`config.mk`:
```
export PLATFORM = asap7
export DESIGN_NAME = pwm_reg_arbiter
export DESIGN_NICKNAME = d
export VERILOG_FILES = /design/src/rtl/pwm_reg_arbiter.sv
export SDC_FILE = /design/constraint.sdc
export NUM_CORES = 1
export LEC_CHECK = 0
export BUFFER_PORTS_ARGS = -buffer_cell BUFx3_ASAP7_75t_R
export CORE_AREA = 1.2 1.2 9.8 10
export CORNER = TC
export DETAILED_ROUTE_END_ITERATION = 8
export DIE_AREA = 0 0 11 11.2
export GPL_TIMING_DRIVEN = 1
export PLACE_DENSITY = 0.79
export SETUP_SLACK_MARGIN = 50.0
export SYNTH_ARGS = -nofsm -noshare
export SYNTH_HDL_FRONTEND = slang
export SYNTH_SLANG_ARGS = --single-unit
```
`constraint.sdc`:
```
# times in ps, capacitances in fF
create_clock -name clk -period 235 [get_ports clk]
set_input_delay 0 -clock clk [delete_from_list [all_inputs] [get_ports clk]]
set_output_delay 0 -clock clk [all_outputs]
set_load 3 [all_outputs]
```
`src/rtl/pwm_reg_arbiter.sv`:
```
// pwm_reg_arbiter
// Owns the PWM configuration bank (en_out, en_pwm_mode, pwm_duty_cycle) and
// shares write access between N_REQ masters with round-robin arbitration.
// Each accepted write takes two cycles: IDLE picks a requester, GRANT
// presents a registered ready and performs the byte write.
//
// state | meaning
// IDLE  | no grant outstanding; arbitrate among valid requesters
// GRANT | req_ready[grant_id] high; write (or flag) on this cycle's edge
//
// Build option: define PWM_REG_SHADOW_COMMIT_EN to route writes into shadow
// bytes that are copied to the visible outputs after a commit_strobe.
module pwm_reg_arbiter #(
  parameter int N_REQ = 2,
  localparam int PTR_W = $clog2(N_REQ)
) (
  input  logic               clk,
  input  logic               rst_n,
`ifdef PWM_REG_SHADOW_COMMIT_EN
  input  logic               commit_strobe,
`endif
  input  logic [N_REQ-1:0]   req_valid,
  input  logic [N_REQ*7-1:0] req_addr,
  input  logic [N_REQ*8-1:0] req_data,
  output logic [N_REQ-1:0]   req_ready,
  output logic [15:0]        en_out,
  output logic [15:0]        en_pwm_mode,
  output logic [7:0]         pwm_duty_cycle,
  output logic [PTR_W-1:0]   grant_id,
  output logic               busy,
  output logic               wr_err
);

  typedef enum logic {IDLE, GRANT} state_t;

  // Requester count at the width of the wrap-around sum used in the search.
  localparam logic [PTR_W:0] N_REQ_W = (PTR_W+1)'(N_REQ);
  localparam logic [PTR_W-1:0] LAST_ID = PTR_W'(N_REQ-1);

  state_t           state_q, state_d;
  logic [PTR_W-1:0] grant_d;
  logic [PTR_W-1:0] rr_ptr_q, rr_ptr_d;
  logic [N_REQ-1:0] ready_d;
  logic             busy_d;
  logic             wr_err_d;

  logic [PTR_W-1:0] pick;
  logic             any_valid;
  logic             sel_valid;
  logic [6:0]       sel_addr;
  logic [7:0]       sel_data;
  logic [4:0]       byte_we;

  // Visible bank bytes: 0 en_out lo, 1 en_out hi, 2 mode lo, 3 mode hi, 4 duty.
  logic [7:0]       bank_q [5];
  logic [7:0]       wr_next [5];

  assign any_valid = |req_valid;
  assign sel_valid = req_valid[grant_id];
  assign sel_addr  = req_addr[int'(grant_id)*7 +: 7];
  assign sel_data  = req_data[int'(grant_id)*8 +: 8];

  // Cyclic search from rr_ptr: highest offset first so the nearest valid wins.
  always_comb begin
    logic [PTR_W:0]   sum;
    logic [PTR_W-1:0] cand;
    pick = rr_ptr_q;
    sum  = '0;
    cand = '0;
    for (int k = N_REQ-1; k >= 0; k--) begin
      sum = {1'b0, rr_ptr_q} + (PTR_W+1)'(k);
      if (sum >= N_REQ_W) begin
        sum = sum - N_REQ_W;
      end
      cand = sum[PTR_W-1:0];
      if (req_valid[cand]) begin
        pick = cand;
      end
    end
  end

  // Next-state, registered-output values and byte write enables.
  always_comb begin
    state_d  = state_q;
    grant_d  = grant_id;
    rr_ptr_d = rr_ptr_q;
    ready_d  = '0;
    busy_d   = 1'b0;
    wr_err_d = 1'b0;
    byte_we  = '0;
    case (state_q)
      IDLE: begin
        if (any_valid) begin
          grant_d       = pick;
          ready_d[pick] = 1'b1;
          busy_d        = 1'b1;
          state_d       = GRANT;
        end
      end
      GRANT: begin
        // A requester that dropped valid gets neither a write nor an error.
        if (sel_valid) begin
          if (sel_addr < 7'd5) begin
            byte_we[sel_addr[2:0]] = 1'b1;
          end else begin
            wr_err_d = 1'b1;
          end
        end
        rr_ptr_d = (grant_id == LAST_ID) ? '0 : grant_id + 1'b1;
        state_d  = IDLE;
      end
      default: state_d = IDLE;
    endcase
  end

  // FSM state, grant bookkeeping and the Moore handshake outputs.
  always_ff @(posedge clk) begin
    if (!rst_n) begin
      state_q   <= IDLE;
      grant_id  <= '0;
      rr_ptr_q  <= '0;
      req_ready <= '0;
      busy      <= 1'b0;
      wr_err    <= 1'b0;
    end else begin
      state_q   <= state_d;
      grant_id  <= grant_d;
      rr_ptr_q  <= rr_ptr_d;
      req_ready <= ready_d;
      busy      <= busy_d;
      wr_err    <= wr_err_d;
    end
  end

`ifdef PWM_REG_SHADOW_COMMIT_EN
  logic [7:0] shadow_q [5];

  // Shadow bytes after this cycle's write; a same-cycle commit sees this value.
  always_comb begin
    for (int i = 0; i < 5; i++) begin
      wr_next[i] = byte_we[i] ? sel_data : shadow_q[i];
    end
  end

  // Shadow bank tracks writes; the visible bank copies it on commit_strobe.
  always_ff @(posedge clk) begin
    if (!rst_n) begin
      for (int i = 0; i < 5; i++) begin
        shadow_q[i] <= '0;
        bank_q[i]   <= '0;
      end
    end else begin
      for (int i = 0; i < 5; i++) begin
        shadow_q[i] <= wr_next[i];
        if (commit_strobe) begin
          bank_q[i] <= wr_next[i];
        end
      end
    end
  end
`else
  // Visible bytes after this cycle's write; untouched bytes hold.
  always_comb begin
    for (int i = 0; i < 5; i++) begin
      wr_next[i] = byte_we[i] ? sel_data : bank_q[i];
    end
  end

  // Visible bank updated directly by granted writes.
  always_ff @(posedge clk) begin
    if (!rst_n) begin
      for (int i = 0; i < 5; i++) begin
        bank_q[i] <= '0;
      end
    end else begin
      for (int i = 0; i < 5; i++) begin
        bank_q[i] <= wr_next[i];
      end
    end
  end
`endif

  assign en_out         = {bank_q[1], bank_q[0]};
  assign en_pwm_mode    = {bank_q[3], bank_q[2]};
  assign pwm_duty_cycle = bank_q[4];

endmodule

```
==> metrics.md, run 1 <==
| Metric | Value |
|---|---|
| Wirelength, routed | `759 um` |
| DRC | `0` |
| Worst R2R End | `bank_q[0][29]` |
| DP Cell Count | `413` |
| Number of max-cap violations | `0` |
| Drt first pass iters | `3` |
| Yosys top cell area share | `41.7%` |
| Worst Hold Class | `primary input to register` |
| Outcome | `finished with violations` |
| Maximum fanout along the worst path | `8` |
| Worst vdd ir | `2.70 mV` |
| Antenna Nets Post-Route | `0` |
| Clock sink count | `46` |
| CTS max path bufs | `2` |
| FF/Latch Area | `13.4 um2` |
| Net count, final | `419` |
| Core Area | `73.7 um2` |
| Share of cells above drive strength 1 | `58.3%` |
| Failing checks | `negative setup slack` |
| Crit path DAT | `321 ps` |
| Die Y | `11.2 um` |
| Rows | `32` |
| Min Hold Slack | `3.77 ps` |
| All-Layer GR Usage | `7.42%` |
| Setup violators final | `40` |
| Footprint of the multi-input gates | `16.5 um2` |
| Total grt overflow | `0` |
| DP HPWL | `571 um` |
| Path type of the worst setup path | `register to register` |
| Reg2reg start | `grant_id` |
| Clk_skew | `7.40 ps` |
| Via count | `2640` |
| Seq/Total Area, Yosys | `41.7%` |
| Actual slew at the worst max-slew pin | `94.4 ps` |
| Synth Register Bits | `46` |
| CP Data Required Time | `292 ps` |
| Ys flop type | `DFFHQNx1` |
| FMAX | `3.79 GHz` |
| DRT iter0 DRCs | `50` |
| Total CTS buffers | `5` |
| Post-Syn Instances | `271` |
| CTS tree | `done` |
| Synth Cell Area | `32.2 um2` |
| RSZ-0062 raised after global routing | `true` |
| Number of buffers added on ports | `78` |
| Async SR Flop Fraction | `0%` |
| Fill count | `405` |
| Util after Layout | `61.9%` |
| Clock Pin Slew Worst Setup and Hold Paths | `46 ps` |
| First-pass GRT wire length | `1.17 mm` |
| Worst R2R Setup Slack | `-29 ps` |
| H-Tree Depth | `2` |
| WL per Instance | `1.69 um` |
| Synth-to-layout area growth | `41.9%` |
| Post-Syn Nets | `305` |
| CP Capture Type | `register` |
| Fin crit share | `112%` |
| Largest net degree at the start of global routing | `35` |
| Number of global-route vias before repair | `2528` |
| R2r worst-path depth | `7` |
| Vias per cell | `5.87` |
| Die Wd | `11 um` |
| Largest area contributor in the netlist | `DFFHQNx1` |
| Power Dens Cells | `9750 nW/um2` |
| Worst-skew pair later-pin latency | `59 ps` |
| TNS Setup | `-915 ps` |
| Setup crit start | `grant_id` |
| Ranking of synthesized cells by area | `DFFHQNx1 (42%), AND2x2 (14%), AO21x2 (7.6%)` |
| Starting Density | `43.7%` |
| Diode count | `0` |
| Pleak | `51.8 nW` |
| Final Non-Filler Cells | `450` |
| Ys Warns | `2` |
| Final worst slack | `-28.6 ps` |
| Final Critical Period | `264 ps` |
| IO Pins | `79` |
| Die area | `123 um2` |
| Most frequent cell after synthesis | `AND2x2` |
| Setup crit end | `bank_q[0][29]` |
| Gpl congestion | `0.530` |
| Mean post-synth cell area | `0.119 um2` |
| Post-synth top cells | `AND2x2 (53), INVx1 (48), DFFHQNx1 (46)` |
| Pins Over Slew Limit | `0` |
| CP startpoint kind | `register` |
| Netlist cell types | `23` |
| Final hold viol count | `0` |
| Worst slew margin | `70.5%` |
| Clock Tree Root | `BUFx2` |
[power by group]
part / leakage, nW / internal (mW) / switching (mW)
Sequential: 10.1 / 0.232 / 0.00102
Clock: 0.878 / 0.0445 / 0.0797
Combinational: 40.8 / 0.0486 / 0.0394
Total: 51.8 / 0.325 / 0.120
[layout make-up]
class,instances,area share (%)
Multi-Input combinational cell,163,36.2
Sequential cell,46,29.4
Timing Repair Buffer,120,23.9
Inverter,49,4.85
Tap cell,64,4.09
Clock buffer,6,1.25
Clock inverter,2,0.415
[placed cells by master, fill, tap and decap left out, types with 2 or more instances in the layout]
cell      synthesis  final
AND2x2           53     45
AND2x4            0      8
AND3x1           24     24
AND4x1            4      3
AND5x2            0      2
AO21x1           27     25
AO21x2           24     26
AO32x1            3      3
AOI21x1           2      2
AOI22x1           2      2
BUFx2             9     20
BUFx3             0     96
BUFx6f            4      7
DFFHQNx1         46     46
INVx1            48     47
INVx3             0      2
NAND2x1           5      3
NAND2x2           0      2
NOR2x2            2      4
OA211x2           2      2
OR4x1             3      3
OR5x2             0      3
[per-layer routing]
metal / part of all wire, % / wire [um] / track usage (%)
M6: 0 / 0 / 0
M2: 38 / 287 / 15.8
M3: 47 / 358 / 14.5
M7: 0 / 0 / 0
M4: 10 / 77 / 3.52
M5: 4.6 / 35 / 2.35
[state kept, by name, summed over array words and instances, names as in the netlist]
| signal | flops |
|---|---|
| busy | 1 |
| req_ready | 2 |
| grant_id | 1 |
| wr_err | 1 |
| rr_ptr_q | 1 |
| bank_q | 40 |
[kinds of logic after synthesis]
family | synth area share, %
simple gates | 28.7
compound gates | 19.1
buf+inv | 10.6
flops | 41.7
[how the worst min path moves through the flow]
stage                             from            end  slack [ps]  cells past startpoint
after floorplan           req_valid[0]   req_ready[0]           3                      1
after global placement    req_valid[0]   req_ready[0]          25                      2
final                     req_valid[1]         wr_err           4                      4
after global routing       req_data[8]  bank_q[0][32]       -0.01                      4
after detailed placement  req_valid[0]   req_ready[0]          25                      2
after CTS                 req_data[15]  bank_q[0][39]           2                      4
[critical path, cell delays in order, from the launching register on]
cell,delay (ps)
DFFHQNx1,66
BUFx6f,24
BUFx12f,18
AND2x2,21
AOI22x1,11
OR5x2,72
AND3x1,23
AO21x2,24
[timing repair]
action                                  CTS  global route
setup buffers                             9             5
endpoints found under the hold margin    20             4
endpoints found under the setup margin   44            44
gates cloned                              0             0
pin swaps                                 8            45
gates resized for setup                  18            11
hold buffers                             13             2
[through the flow]
stage	total power, mW	setup WS (ps)	area, um2
6_report	0.445	-28.6	45.7
5_1_grt	0.457	-34.9	45.7
4_1_cts	0.439	-31.0	44.4
3_5_place_dp	0.310	-34.7	41.2
3_3_place_gp	0.309	-31.5	41.2
2_1_floorplan	0.284	-23.5	32.5
Note: power is estimated with default switching activity, not from simulation.
==> run 2, diff against run 1 <==
Settings changed: PLACE_DENSITY 0.79 to 0.76.
Clock period 235 ps to 252 ps, I/O delays scaled along.
==> run 2 against run 1 <==
Against the previous run:
- the run still ends with negative setup slack unresolved
- highest routed layer unchanged
- cell area is 3.9% lower
- die area unchanged
- critical path type unchanged
- sequential share of layout area rose by 1.2 points
- utilization fell by 2.4 points
- via count decreased by 3.8%
- maximum frequency shrank 2.9%
==> metrics.md, run 2 (same netlist as run 1, synthesis figures left out) <==
| Metric | Value |
|---|---|
| Gr busiest metal | `M2` |
| CP Data Required Time | `309 ps (+17 ps)` |
| Rows | `32 (unchanged)` |
| Worst-skew pair later-pin latency | `57 ps (about the same)` |
| Pre-CTS setup slack | `-16.8 ps (+17.9 ps)` |
| Number of global-route vias before repair | `2411 (-4.6%)` |
| Outcome | `finished with violations` |
| Total grt overflow | `0 (unchanged)` |
| Maximum fanout along the worst path | `8 (unchanged)` |
| Starting Density | `43.7% (unchanged)` |
| Clock sink count | `46 (unchanged)` |
| FMAX | `3.68 GHz (-2.9%)` |
| DP HPWL | `555 um (-2.7%)` |
| Critical path cell sequence | `OR5x1, OA21x2, OR5x2, AND3x1, AO21x2` |
| Pins Over Slew Limit | `0 (unchanged)` |
| Gpl congestion | `0.533 (+0.62%)` |
| Final Critical Period | `271 ps (+7.83 ps)` |
| Worst slew margin | `60.8% (-9.7 points)` |
| TNS Setup | `-494 ps (+421 ps)` |
| M4 Use GR | `3.10% (-0.42 points)` |
| Diode count | `0 (unchanged)` |
| Via count | `2541 (-3.8%)` |
| First-pass GRT wire length | `1.15 mm (-1.8%)` |
| CP startpoint kind | `register` |
| Worst vdd ir | `3.08 mV (+14%)` |
| Path type of the worst setup path | `register to register` |
| Logic pwr share | `14.5% (-5.3 points)` |
| Largest net degree at the start of global routing | `55 (+57%)` |
| Crit path DAT | `328 ps (+7 ps)` |
| Pint | `0.351 mW (+8.1%)` |
| DRT iter0 DRCs | `51 (+2.0%)` |
| Worst path max stage delay | `75 ps (+3 ps)` |
| Power share of the sequential group | `47.3% (-5.0 points)` |
| Synth-to-layout area growth | `36.3%` |
| Fin crit share | `108% (-4.5 points)` |
| Max reg flops | `40 (unchanged)` |
| Clk pwr share | `38.2% (+10 points)` |
| Wirelength, routed | `731 um (-3.7%)` |
| Worst Hold Class | `primary input to register` |
| CTS tree | `done` |
| Vias per cell | `5.84 (-0.43%)` |
| Final worst slack | `-19.4 ps (+9.17 ps)` |
| Die Y | `11.2 um (unchanged)` |
| Clk_skew | `6.37 ps (-1.04 ps)` |
| Power Dens Cells | `10500 nW/um2 (+7.6%)` |
| Core Area | `73.7 um2 (unchanged)` |
| Share of cells above drive strength 1 | `55.8% (-2.5 points)` |
| Number of max-cap violations | `0 (unchanged)` |
| CP Buf/Inv Count | `0 (-2)` |
| CTS max path bufs | `2 (unchanged)` |
| H-Tree Depth | `2 (unchanged)` |
| Final Non-Filler Cells | `435 (-3.3%)` |
| Pleak | `48.6 nW (-6.1%)` |
| Pwr Total | `0.460 mW (+3.4%)` |
| Most frequent cells in the layout | `BUFx3 (91), AND2x2 (51), INVx1 (48), DFFHQNx1 (46), AO21x1 (26)` |
| M2 usage | `16.2% (+0.47 points)` |
| Clock Pin Slew Worst Setup and Hold Paths | `46 ps (about the same)` |
| Failing checks | `negative setup slack` |
| Slowest CP cell | `DFFHQNx1` |
| Total CTS buffers | `5 (unchanged)` |
| WL per Instance | `1.68 um (-0.37%)` |
| CP Capture Type | `register` |
| Routing usage on M3 | `13.8% (-0.78 points)` |
| Actual slew at the worst max-slew pin | `125 ps (+31.0 ps)` |
| RSZ-0062 raised after global routing | `true` |
| Die area | `123 um2 (unchanged)` |
| Min Hold Slack | `2.85 ps (-0.923 ps)` |
| IO Pins | `79 (unchanged)` |
| Final hold viol count | `0 (unchanged)` |
| Die Wd | `11 um (unchanged)` |
| Net count, final | `404 (-3.6%)` |
| Sw frac | `23.7% (-3.3 points)` |
| Switching pwr | `0.109 mW (-9.3%)` |
| Drt first pass iters | `4 (+1)` |
| Top reg by flops | `bank_q` |
| Top delay family on crit path | `simple AND/OR/NAND/NOR gates` |
| Biggest regs | `bank_q (40), req_ready (2)` |
| DP Cell Count | `411 (-0.48%)` |
| Clock Tree Root | `BUFx2` |
| Setup violators final | `40 (unchanged)` |
| Antenna Nets Post-Route | `0 (unchanged)` |
| DRC | `0 (unchanged)` |
| Commonest non-fill, non-tap cell in the layout | `BUFx3` |
| Number of buffers added on ports | `78 (unchanged)` |
| All-Layer GR Usage | `7.30% (-0.12 points)` |
[run 2: layout make-up]
type | count | area (um2)
inverter | 49 | 2.16
clock buffer | 7 | 1.24
sequential | 46 | 13.4
clock inverter | 1 | 0.0729
tap | 64 | 1.87
timing repair buffer | 105 | 8.98
fill | 389 | 29.9
multi-input combinational | 163 | 16.1
[run 2: power by group through the flow]
| stage | logic [mW] | registers, mW | clock network (mW) |
|---|---|---|---|
| floorplan | 0.0374 | 0.227 | 0 |
| global placement | 0.0595 | 0.228 | 0 |
| detailed placement | 0.0599 | 0.228 | 0 |
| CTS | 0.0656 | 0.218 | 0.175 |
| global route | 0.0699 | 0.218 | 0.182 |
| finish | 0.0668 | 0.218 | 0.176 |
[run 2: path summary, 6_finish.rpt]
path | from | to | slack [ps] | cells past startpoint
worst max-delay path | grant_id | bank_q[0][25] | -19 | 5
worst min-delay path | req_data[10] | bank_q[0][34] | 3 | 4
worst max register to register | grant_id | bank_q[0][25] | -19 | 5
worst min register to register | bank_q[0][28] | bank_q[0][28] | 77 | 3
[run 2: repair_timing]
action / CTS / global route
setup buffers: 2 / 0
gates resized for setup: 8 / 2
endpoints found under the hold margin: 9 / 6
pin swaps: 35 / 6
hold buffers: 11 / 3
setup endpoints to repair: 43 / 43
[run 2: stage by stage]
stage / instance area, um2 / utilization [%]
floorplan: 32.5 / -
global placement: 40.9 / 55.5
detailed placement: 40.9 / 55.5
CTS: 43.5 / 59.0
global route: 43.9 / 59.5
finish: 43.9 / 59.5
[run 2: worst min-delay path: stages]
cell	delay (ps)
BUFx3	13
AO21x1	18
AND2x2	25
AO21x2	27
[run 2: routing by layer]
| metal | up-vias | wire length [um] |
|---|---|---|
| M5 | 0 | 31 |
| M1 | 1076 | - |
| M4 | 42 | 70 |
| M7 | - | 0 |
| M2 | 1270 | 295 |
| M6 | 0 | 0 |
| M3 | 153 | 334 |
==> run 3, diff against run 2 <==
Settings changed: BUFFER_PORTS_ARGS -buffer_cell BUFx3_ASAP7_75t_R to not set, DONT_BUFFER_PORTS set to 1, PLACE_DENSITY 0.76 to 0.66, TNS_END_PERCENT set to 100.
==> run 3 against run 2 <==
Against the previous run:
- the run ends with negative hold slack, negative setup slack unresolved
- final cell count down 6.7%
- routed wire length rose by 4.5%
- setup slack lost 3.7 ps
- sequential share of layout area is 2.3 points higher
- critical endpoint is now bank_q[0][26]
- largest cell class unchanged
==> metrics.md, run 3 (same netlist as run 1, synthesis figures left out) <==
| Metric | Value |
|---|---|
| R2r worst-path depth | `5 (unchanged)` |
| Hold endpoint | `grant_id` |
| Clock Tree Root | `BUFx2` |
| Worst slew margin | `85.2% (+24 points)` |
| First-pass GRT wire length | `1.18 mm (+2.5%)` |
| Final hold viol count | `45 (+45)` |
| DP Cell Count | `335 (-18%)` |
| Final Non-Filler Cells | `406 (-6.7%)` |
| Vias per cell | `6.16 (+5.4%)` |
| Starting Density | `43.7% (unchanged)` |
| Clock Pin Slew Worst Setup and Hold Paths | `45 ps (-2 ps)` |
| Crit path DAT | `330 ps (+2 ps)` |
| Largest net degree at the start of global routing | `55 (unchanged)` |
| Pre-CTS setup slack | `-20.3 ps (-3.53 ps)` |
| Top reg by flops | `bank_q` |
| Worst-skew pair later-pin latency | `56 ps (about the same)` |
| DRC | `0 (unchanged)` |
| Hold_buf cts | `59 (+48)` |
| CP Capture Type | `register` |
| Gpl congestion | `0.541 (+1.4%)` |
| Worst R2R Setup Slack | `-23 ps (-4 ps)` |
| Worst Hold Depth | `1 (-3)` |
| Worst R2R End | `bank_q[0][26]` |
| H-Tree Depth | `2 (unchanged)` |
| Max reg flops | `40 (unchanged)` |
| Die Y | `11.2 um (unchanged)` |
| Fill count | `426 (+9.5%)` |
| TNS Setup | `-615 ps (-121 ps)` |
| Failing checks | `negative hold slack, negative setup slack` |
| Commonest non-fill, non-tap cell in the layout | `BUFx2` |
| Final worst slack | `-23.1 ps (-3.67 ps)` |
| Number of buffers added on ports | `0 (-100%)` |
| Core Area | `73.7 um2 (unchanged)` |
| Antenna Nets Post-Route | `0 (unchanged)` |
| CP Data Required Time | `307 ps (-2 ps)` |
| Setup crit start | `grant_id` |
| Pins Over Slew Limit | `0 (unchanged)` |
| All-Layer GR Usage | `7.61% (+0.31 points)` |
| Setup violators final | `40 (unchanged)` |
| Die Wd | `11 um (unchanged)` |
| Actual slew at the worst max-slew pin | `47.3 ps (-78.1 ps)` |
| Power Dens Cells | `9970 nW/um2 (-5.0%)` |
| Clk_skew | `6.30 ps (-0.0736 ps)` |
| Number of max-cap violations | `0 (unchanged)` |
| Diode count | `0 (unchanged)` |
| WL M3 | `344 um (+3.0%)` |
| CTS max path bufs | `2 (unchanged)` |
| Synth-to-layout area growth | `26.6%` |
| RSZ-0062 raised after global routing | `true` |
| WL per Instance | `1.88 um (+12%)` |
| Reg2reg start | `grant_id` |
| Worst vdd ir | `2.91 mV (-5.5%)` |
| Fin crit share | `109% (+1.5 points)` |
| Maximum fanout along the worst path | `8 (unchanged)` |
| Die area | `123 um2 (unchanged)` |
| Rows | `32 (unchanged)` |
| CTS tree | `done` |
| Number of global-route vias before repair | `2346 (-2.7%)` |
| Drt first pass iters | `3 (-1)` |
| Worst path max stage delay | `74 ps (about the same)` |
| Clock sink count | `46 (unchanged)` |
| Hold Path Origin | `rst_n` |
| Final Critical Period | `275 ps (+3.67 ps)` |
| Worst Hold Class | `primary input to register` |
| Via count | `2499 (-1.7%)` |
| Net count, final | `375 (-7.2%)` |
| Critical path cell sequence | `OR5x1, OA21x2, OR5x2, AND3x1, AO21x2` |
| Pleak | `43.8 nW (-10%)` |
| Total CTS buffers | `5 (unchanged)` |
| DRT iter0 DRCs | `62 (+22%)` |
| Min Hold Slack | `-47.7 ps (-50.5 ps)` |
| IO Pins | `79 (unchanged)` |
| Share of cells above drive strength 1 | `51.8% (-4.0 points)` |
| DR top layer | `M5` |
| M2 WL | `287 um (-2.7%)` |
| CP startpoint kind | `register` |
| Most frequent cells in the layout | `BUFx2 (65), INVx1 (48), DFFHQNx1 (46), AND2x2 (45), AO21x1 (27)` |
| Path type of the worst setup path | `register to register` |
| Routed wl M4 | `97 um (+39%)` |
| Wirelength, routed | `764 um (+4.5%)` |
| Biggest regs | `bank_q (40), req_ready (2)` |
| DP HPWL | `543 um (-2.2%)` |
| Slowest CP cell | `DFFHQNx1` |
| Total grt overflow | `0 (unchanged)` |
| FMAX | `3.64 GHz (-1.3%)` |
| Outcome | `finished with violations` |
[run 3: cell types whose count changed in the layout (fill, tap and decap cells not counted), sizes merged]
cell	previous run	this run
BUF	112	83
[run 3: worst max path at each step]
stage                               end  slack, ps  depth (start not counted)
after floorplan            bank_q[0][0]         -6                          6
after global placement     bank_q[0][0]        -19                          6
after detailed placement  bank_q[0][28]        -20                          6
after CTS                 bank_q[0][26]        -23                          5
after global routing      bank_q[0][26]        -26                          5
final                     bank_q[0][26]        -23                          5
[run 3: stage by stage]
step / cell area [um2] / total power, mW / util (%) / hold WS, ps
after global routing: 40.7 / 0.416 / 55.3 / -50.9
after detailed placement: 34.4 / 0.270 / 46.6 / 3.70
after CTS: 40.4 / 0.406 / 54.9 / -54.2
after floorplan: 32.5 / 0.265 / - / 2.77
final: 40.7 / 0.406 / 55.3 / -47.7
after global placement: 34.4 / 0.270 / 46.6 / 3.95
[run 3: critical path, delay by kind of cell (launching register included)]
family / cells / cell delay, ps
AND/OR/NAND/NOR: 3 / 146
AO/OA/AOI/OAI: 2 / 52
flip-flops: 1 / 74
[run 3: layer usage]
metal  vias up  GRT usage (%)
M1        1018              -
M2        1271           15.8
M3         172           15.2
M4          38           4.36
M5           0           1.70
M6           0              0
M7           -              0
[run 3: repair_timing]
item,4_1_cts,5_1_grt
endpoints found under the hold margin,46,45
pin swaps,43,4
setup buffers,3,1
endpoints found under the setup margin,41,47
cloned,0,0
resized for setup,10,7
[run 3: where the power goes]
group / total [mW] / switching, mW / internal [mW]
Sequential: 0.218 / 0.00140 / 0.216
Clock: 0.136 / 0.0706 / 0.0651
Combinational: 0.0527 / 0.0262 / 0.0264
[run 3: area by class of cell]
type	instances	area (um2)	area share (%)
Tap cell	64	1.87	4.58
Clock inverter	1	0.0729	0.179
Inverter	49	2.16	5.30
Multi-Input combinational cell	163	16.4	40.3
Timing Repair Buffer	76	5.93	14.6
Sequential cell	46	13.4	32.9
Clock buffer	7	0.875	2.15
